## config.mk

```make
export PLATFORM = ihp-sg13g2
export DESIGN_NAME = pipe_stage_skid
export DESIGN_NICKNAME = d
export VERILOG_FILES = /design/src/rtl/pipe_stage_skid.sv
export SDC_FILE = /design/constraint.sdc
export NUM_CORES = 1
export LEC_CHECK = 0
export ABC_CLOCK_PERIOD_IN_PS = 1150
export BUFFER_PORTS_ARGS = -buffer_cell sg13g2_buf_4
export CORE_MARGIN = 20
export CORE_UTILIZATION = 50
export DETAILED_ROUTE_END_ITERATION = 10
export PLACE_DENSITY = 0.9
export SLEW_MARGIN = 10
export SYNTH_ARGS = -nofsm -noshare
export SYNTH_HDL_FRONTEND = slang
export SYNTH_SLANG_ARGS = --single-unit
```

## constraint.sdc

```tcl
create_clock -name CLK -period 1.15 [get_ports CLK]
set_input_delay 0.23 -clock CLK [delete_from_list [all_inputs] [get_ports CLK]]
set_output_delay 0.23 -clock CLK [all_outputs]
set_load 0.02 [all_outputs]
```

## src/rtl/pipe_stage_skid.sv

```systemverilog
// Pipeline stage register with valid/ready handshake, 2-entry skid buffer, flush and exception kill.
// Optional PIPE_STAGE_STATS_EN adds saturating stall/bubble cycle counters.
module pipe_stage_skid #(
    parameter int DATA_W = 128,
    parameter int CTRL_W = 8,
    parameter int EXC_W  = 5
) (
`ifdef PIPE_STAGE_STATS_EN
    output logic [31:0]       stall_cnt,
    output logic [31:0]       bubble_cnt,
`endif
    input  logic              CLK,
    input  logic              reset_n,
    input  logic              flush,
    input  logic              in_valid,
    output logic              in_ready,
    input  logic [DATA_W-1:0] in_data,
    input  logic [CTRL_W-1:0] in_ctrl,
    input  logic [EXC_W-1:0]  in_exc,
    input  logic              in_bd,
    output logic              out_valid,
    input  logic              out_ready,
    output logic [DATA_W-1:0] out_data,
    output logic [CTRL_W-1:0] out_ctrl,
    output logic [EXC_W-1:0]  out_exc,
    output logic              out_bd
);

    typedef struct packed {
        logic [DATA_W-1:0] data;
        logic [CTRL_W-1:0] ctrl;
        logic [EXC_W-1:0]  exc;
        logic              bd;
    } entry_t;

    entry_t main_q, main_d, skid_q, skid_d, in_entry;
    logic   main_valid_q, main_valid_d, skid_valid_q, skid_valid_d;
    logic   accept;

    // An excepting entry must never write architectural state downstream.
    always_comb begin
        in_entry.data = in_data;
        in_entry.ctrl = (in_exc != '0) ? '0 : in_ctrl;
        in_entry.exc  = in_exc;
        in_entry.bd   = in_bd;
    end

    assign in_ready = !skid_valid_q;
    assign accept   = in_valid && in_ready;

    always_comb begin
        main_d       = main_q;
        skid_d       = skid_q;
        main_valid_d = main_valid_q;
        skid_valid_d = skid_valid_q;
        if (flush) begin
            main_valid_d = 1'b0;
            skid_valid_d = 1'b0;
        end else if (!main_valid_q || out_ready) begin
            if (skid_valid_q) begin
                main_d       = skid_q;
                main_valid_d = 1'b1;
                skid_valid_d = accept;
                if (accept) begin
                    skid_d = in_entry;
                end
            end else begin
                main_d       = in_entry;
                main_valid_d = accept;
            end
        end else if (accept) begin
            skid_d       = in_entry;
            skid_valid_d = 1'b1;
        end
    end

    always_ff @(posedge CLK or negedge reset_n) begin
        if (!reset_n) begin
            main_q       <= '0;
            skid_q       <= '0;
            main_valid_q <= 1'b0;
            skid_valid_q <= 1'b0;
        end else begin
            main_q       <= main_d;
            skid_q       <= skid_d;
            main_valid_q <= main_valid_d;
            skid_valid_q <= skid_valid_d;
        end
    end

    assign out_valid = main_valid_q;
    assign out_data  = main_q.data;
    assign out_ctrl  = main_valid_q ? main_q.ctrl : '0;
    assign out_exc   = main_q.exc;
    assign out_bd    = main_q.bd;

`ifdef PIPE_STAGE_STATS_EN
    logic [31:0] stall_cnt_q, stall_cnt_d, bubble_cnt_q, bubble_cnt_d;

    function automatic logic [31:0] sat_inc(input logic [31:0] v);
        return (v == 32'hFFFF_FFFF) ? v : v + 32'd1;
    endfunction

    always_comb begin
        stall_cnt_d  = stall_cnt_q;
        bubble_cnt_d = bubble_cnt_q;
        if (flush) begin
            stall_cnt_d  = '0;
            bubble_cnt_d = '0;
        end else begin
            if (main_valid_q && !out_ready) begin
                stall_cnt_d = sat_inc(stall_cnt_q);
            end
            if (!main_valid_q) begin
                bubble_cnt_d = sat_inc(bubble_cnt_q);
            end
        end
    end

    always_ff @(posedge CLK or negedge reset_n) begin
        if (!reset_n) begin
            stall_cnt_q  <= '0;
            bubble_cnt_q <= '0;
        end else begin
            stall_cnt_q  <= stall_cnt_d;
            bubble_cnt_q <= bubble_cnt_d;
        end
    end

    assign stall_cnt  = stall_cnt_q;
    assign bubble_cnt = bubble_cnt_q;
`endif

endmodule

```

Word-level counts from Yosys, hierarchy flattened
Cells that the tools add are included. W data, S select, Z words.

Register bits after elaboration: 286. Bits of input ports: 147. Word-level logic and storage cells: 34.

Eq/ne operators: 1. Mux-type cells: 13. Bitwise gates (word level): 1. Reductions and logical operators: 9.

Operator list (number): $mux W142 (4); $mux W8 (2); $mux W1 (7); $reduce_bool A5 Y1 (1); $reduce_and A2 Y1 (2); $reduce_bool A3 Y1 (1); $logic_not A1 Y1 (2); $ne A2 B2 Y1 const B (1); $reduce_bool A2 Y1 (1); $logic_and A1 B1 Y1 (1); $logic_or A1 B1 Y1 (1); $not A1 Y1 (1).

Logic depth before layout (Yosys ltp)
Gate-level depths: netlist of run 1.

Depth after elaboration: 5. Gate-level depth with buffers: 8.

Least setup slack after synthesis of run 1
No wires, ideal clock.

Path kind: register to register. Start: register main_valid_q, in the netlist out_valid. End: register skid_q[10] (netlist bit). Data arrival time: 1.180 ns. Slack: -0.151 ns. Stages on the path, launching flop included: 9. Path buffers: 5. Path through: dfrbpq_1 > buf_16 > nor2b_2 > buf_8 > and4_2 > buf_16 > buf_16 > buf_16 > mux2_1.

Cells in the longest elaborated chain, start to end: 4. Elaborated cells between the ends (all ways): 5.

RTL lines: start, declared (line 37) `logic main_valid_q, main_valid_d, skid_valid_q, skid_valid_d;`; start signal, assigned (line 86) `main_valid_q <= main_valid_d;`; $logic_not A1 Y1 (*) (line 59) `end else if (!main_valid_q || out_ready) begin`; $logic_or A1 B1 Y1 (*) (line 59); $ne A2 B2 Y1 (no line); $reduce_and A2 Y1 (no line); end signal, assigned (line 85) `skid_q <= skid_d;`; end, declared (line 36) `entry_t main_q, main_d, skid_q, skid_d, in_entry;`.

Mark *: on every way between the ends. The rest lies on a longest branch, timed or not. A chain may end at the register's enable or synchronous reset.

Final worst setup path of run 1
Start: register main_valid_q, in the netlist out_valid. End: register skid_q[14] (netlist bit).

Same word-level chain as after synthesis.

==> results.toml, run 1 <==
[timing]
tightest_slew_ns = 0.262
final.setup.worst_slack_ns = 0.0232
fmax_mhz = 888
setup_violations = 0
hold_viol_final = 0
finalCriticalPeriod_ns = 1.13
clock_skew_ns = 0.00789
relSlewSlack = 0.895
maxSlewViolCount = 0
final.setup.tns_ns = 0
drv_fanout = 0
fin_crit_sh = 0.980
rsz0062_at_grt = "yes"

[placement]
hpwlAfterDp_um = 36900
place_congestion = 0.594
pre_cts_ws_ns = -0.260
io_buffers = 290

[global_route]
grt_usage = 0.0905
grt_pass1_wl_um = 70100
overflow = 0
grt_use_metal4 = 0.000574
grt_pass1_vias = 8870
grt.busiest_layer = "Metal2"
grtUsagemetal3 = 0.148
grt_max_degree = 9
grt_antenna_before_repair = 0
grtUsagemetal2 = 0.221

[logic_synthesis]
synth_most_common_cell = "mux2_1"
netlist_area_sq_mm = 0.0241
synth_xor_area_frac = 0
synth-compound-area-share = 0.00435
yosys_warnings = 1
synth_seq_area_share = 0.581
muxShareOfSynthArea = 0.308
ys_top_cells_by_area = "dfrbpq_1, mux2_1, buf_1, buf_16, buf_8"
synth_area_leader_cell = "dfrbpq_1"
synth-simple-area-share = 0.0218
syn_inst = 951
netlist.area_leader.share = 0.581
ys_ff_latch = 286
synth_cell_types = 23
syn_avg_cell_area_sq_um = 25.4
syn_nets = 1098
netlist_top_cells_count = "mux2_1, dfrbpq_1, buf_1, and2_1, buf_8"
synth_comb_area_leader = "multiplexers"
ys_dominant_reg_cell = "dfrbpq_1"

[floorplanning]
die_w_um = 260
ioPinCount = 291
tap-cell-count = 0
num_rows = 57
die_y_um = 260
start_util = 0.510
coreArea_sq_mm = 0.0473
die_area_sq_mm = 0.0674

[power]
vdd_drop_max_mv = 9.67
p_leak_nw = 1380
total_power_mw = 28.4
powerDensity_mw_per_mm2 = 926

[cts]
root_buffer = "buf_8"
cts_buffer_depth = 3
cts_tree = "built"
insertion_delay_ns = 0.30
cts_inserted_buffers = 45
numClockSinks = 286
clk_pin_slew_ns = 0.03
hold_buffers = 0
htree_levels = 3

[worst_setup_path]
crit_path_end_kind = "flop"
crit_fanout = 8
crit_type = "flop to flop"
rr_worst_depth = 6
arrival_ns = 1.31
cp_data_required_time_ns = 1.33
critPathLaunchType = "flop"

[drt]
drc_errors = 0
vias_per_cell = 6.31
first_pass_iters = 4
drt-wirelength-per-cell_um = 37.7
metal3WireLength_um = 21700
first_iter_violations = 356
vias = 8018
ant_nets = 0
drt-total-wl_um = 47900
wl_metal2_um = 25400
metal4WireLength_um = 804

[final_layout]
drive_gt1_frac = 0.357
seq_area_sq_mm = 0.0140
n_fill_cell = 1960
multi_input_area_sq_mm = 0.00806
fin_nets = 1414
antenna_cells = 0
area_delta_synth_final_pct = 27.1

[worst_hold_path]
hold_path.class = "primary input to flop"
min_path_cells = 3

[status]
outcome = "completed"

[job]
max-cap-violations = 0
-- critical path: stages, from the launching register on --
cell and delay (ns):
dfrbpq_2 0.19, nor2b_2 0.11, and4_2 0.22, buf_16 0.11
buf_1 0.11, buf_8 0.10, mux2_1 0.16
-- cell usage in the layout (no fill, tap or decap), drive strengths merged --
master  synthesis  layout
a21oi           1       1
a22oi           8       8
and2           16      16
and3            8       8
and4            1       1
buf           183     501
dfrbpq        286     286
inv            11      12
mux2          409     409
nand2           2       2
nand2b          1       1
nand4           8       8
nor2            4       4
nor2b           1       1
nor3           11      11
o21ai           1       1
-- path summary, 6_finish.rpt --
kind	from	to	slack, ns
worst min register to register	main_q[12]	main_q[12]	0.30
worst max-delay path	out_valid	skid_q[14]	0.02
min in group asynchronous	reset_n	skid_q[26]	0.32
worst max register to register	out_valid	skid_q[14]	0.02
max in group asynchronous	reset_n	out_data[127]	0.39
worst min-delay path	in_ctrl[1]	main_q[7]	0.12
-- final cells by class --
type | instances | area share
clock inverter | 1 | 0.000237
multi-input combinational | 471 | 0.263
clock buffer | 49 | 0.0661
inverter | 11 | 0.00195
timing repair buffer | 452 | 0.212
sequential | 286 | 0.457
-- logic make-up after synthesis --
family                 count (synthesis)
AND/OR/NAND/NOR                       52
AO/OA/AOI/OAI                         10
flip-flops                           286
buffers and inverters                194
multiplexers                         409
-- stage by stage --
step,hold WS (ns),std cells,instance area (sq um),util
global route,0.0798,1270,30700,0.649
finish,0.117,1270,30700,0.649
CTS,0.0898,1266,30500,0.645
global placement,0.286,1210,28400,0.600
floorplan,0.273,951,24100,-
detailed placement,0.291,1212,28400,0.600
-- registers in the layout, summed over array words and instances (netlist names) --
register      flops
out_exc           5
skid_q          142
out_data        128
skid_valid_q      1
main_q            8
out_bd            1
out_valid         1
-- metal layers --
layer   vias to the layer above  share of wire
Metal1                     4080              -
Metal2                     3787           0.53
Metal3                      151           0.45
Metal4                        0          0.017
Metal5                        -              0
-- power by group --
part           internal [mW]  total, mW  switching (mW)
registers               15.7       16.4           0.698
clock network           5.61       8.48            2.87
logic                   2.15       3.50            1.34
total                   23.5       28.4            4.91
-- repair_timing --
action,in CTS,in global routing
gates resized for setup,7,20
pin swaps,1,0
setup buffers,4,5
setup endpoints to repair,17,109
Power figures use the tool's default switching activity.
==> run 2, diff against run 1 <==
--- a/config.mk
+++ b/config.mk
@@ -5,12 +5,13 @@
 export SDC_FILE = /design/constraint.sdc
 export NUM_CORES = 1
 export LEC_CHECK = 0
-export ABC_CLOCK_PERIOD_IN_PS = 1150
+export ABC_CLOCK_PERIOD_IN_PS = 1400
 export BUFFER_PORTS_ARGS = -buffer_cell sg13g2_buf_4
 export CORE_MARGIN = 20
 export CORE_UTILIZATION = 50
 export DETAILED_ROUTE_END_ITERATION = 10
-export PLACE_DENSITY = 0.9
+export MAX_ROUTING_LAYER = Metal4
+export PLACE_DENSITY = 0.87
 export SLEW_MARGIN = 10
 export SYNTH_ARGS = -nofsm -noshare
 export SYNTH_HDL_FRONTEND = slang
==> constraint.sdc (replaced) <==
create_clock -name CLK -period 1.4 [get_ports CLK]
set_input_delay 0.28 -clock CLK [delete_from_list [all_inputs] [get_ports CLK]]
set_output_delay 0.28 -clock CLK [all_outputs]
set_load 0.02 [all_outputs]
==> run 2 against run 1 <==
Critical endpoint is now skid_q[122]. Worst hold slack improved by 0.00095 ns. Wire length decreased by 4.1%. Critical path depth unchanged. Highest routed layer unchanged. Non-clock buffer count decreased by 23. Largest power group unchanged.
==> results.toml, run 2 (synthesized netlist as in run 1, its figures left out) <==
[floorplanning]
tap-cell-count = 0
die_y_um = 260
ioPinCount = 291
die_w_um = 260
start_util = 0.510
coreArea_sq_mm = 0.0473
die_area_sq_mm = 0.0674
num_rows = 57

[global_route]
grt_antenna_before_repair = 0
grt_pass1_wl_um = 69100
overflow = 0
grt_pass1_vias = 8803
grt_usage = 0.123
grt_max_degree = 9

[worst_setup_path]
critPathLaunchType = "flop"
path_cells = "nor2b_2 -> and4_2 -> buf_4 -> buf_2 -> buf_2 -> mux2_1"
cp.depth = 6
crit_fanout = 8
cp_slowest_cell = "and4_2"
arrival_ns = 1.48
slowest_delay_ns = 0.29
path_delay_family = "simple AND/OR/NAND/NOR gates"
critPathBufInv = 3
cp_data_required_time_ns = 1.57
crit_type = "flop to flop"
crit_path_end_kind = "flop"
crit_top_cell = "buf_2"
rr_worst_depth = 6

[power]
powerDensity_mw_per_mm2 = 777
p_leak_nw = 1400
vdd_drop_max_mv = 18.6

[drt]
vias_per_cell = 6.21
vias = 7743
drt-total-wl_um = 45900
drt-wirelength-per-cell_um = 36.8
drc_errors = 0
ant_nets = 0
first_pass_iters = 4
first_iter_violations = 277

[worst_hold_path]
hold_path.class = "primary input to flop"
min_path_cells = 2

[placement]
place_congestion = 0.754
io_buffers = 290
dpl_cell_area_sq_mm = 0.0277
hpwlAfterDp_um = 36200

[timing]
maxSlewViolCount = 0
finalCriticalPeriod_ns = 1.31
fin_crit_sh = 0.934
rsz0062_at_grt = "no"
clock_skew_ns = 0.00958
setup_violations = 0
drv_fanout = 0
fmax_mhz = 765
hold_viol_final = 0
tightest_slew_ns = 0.391
relSlewSlack = 0.844

[cts]
cts_buffer_depth = 3
cts_tree = "built"
hold_buffers = 0
htree_levels = 3
clk_pin_slew_ns = 0.03
root_buffer = "buf_8"
cts_setup_buffers = 0
numClockSinks = 286
insertion_delay_ns = 0.30
cts_inserted_buffers = 45

[final_layout]
drive_gt1_frac = 0.327
top_register = "skid_q"
n_fill_cell = 2038
stdcell_area_sq_mm = 0.0298
layout_commonest_cell = "mux2_1"
area_delta_synth_final_pct = 23.5
most-common-layout-cells = "mux2_1, buf_4, dfrbpq_1, buf_1"
largest_reg_flops = 142
antenna_cells = 0
fin_util = 0.630
multi_input_area_sq_mm = 0.00805
fin_nets = 1391
seq_area_sq_mm = 0.0140

[job]
max-cap-violations = 0

[status]
outcome = "completed"
run 2: through the flow:
stage	hold WS [ns]	TNS [ns]	power [mW]	instances	setup WS, ns
final	0.118	0	23.1	1247	0.0930
after global routing	0.0882	0	23.8	1247	0.00531
after CTS	0.0976	0	23.2	1247	0.0456
after detailed placement	0.297	-1.40	16.3	1197	-0.131
after global placement	0.285	0	16.2	1195	0.0129
after floorplan	0.273	0	15.0	951	0.0985
run 2: repair_timing:
item                                    in CTS  in global routing
gates resized for setup                      1                  3
cloned                                       0                  0
endpoints found under the setup margin       8                  9
pin swaps                                    0                  0
run 2: layout make-up:
class,count,share of cell area
Multi-Input combinational cell,471,0.270
Inverter,11,0.00201
Clock buffer,49,0.0681
Sequential cell,286,0.471
Clock inverter,1,0.000244
Timing Repair Buffer,429,0.189
run 2: path summary, 6_finish.rpt:
check	slack [ns]	to	start
setup reg to reg	0.09	skid_q[122]	out_valid
max in group asynchronous	0.63	out_data[112]	reset_n
min in group asynchronous	0.21	out_data[109]	reset_n
setup / recovery	0.09	skid_q[122]	out_valid
hold reg to reg	0.31	main_q[6]	main_q[6]
hold / removal	0.12	out_valid	flush
run 2: power by group:
part / total, mW / switching (mW) / internal [mW]
Sequential: 13.5 / 0.570 / 12.9
Combinational: 2.75 / 1.07 / 1.69
Clock: 6.93 / 2.32 / 4.61
Total: 23.1 / 3.95 / 19.2
run 2: metal layers:
metal	wire, um	up-vias	global-route usage
Metal5	0	-	-
Metal4	426	0	0.000894
Metal3	21600	65	0.149
Metal2	23900	3636	0.211
Metal1	-	4042	-
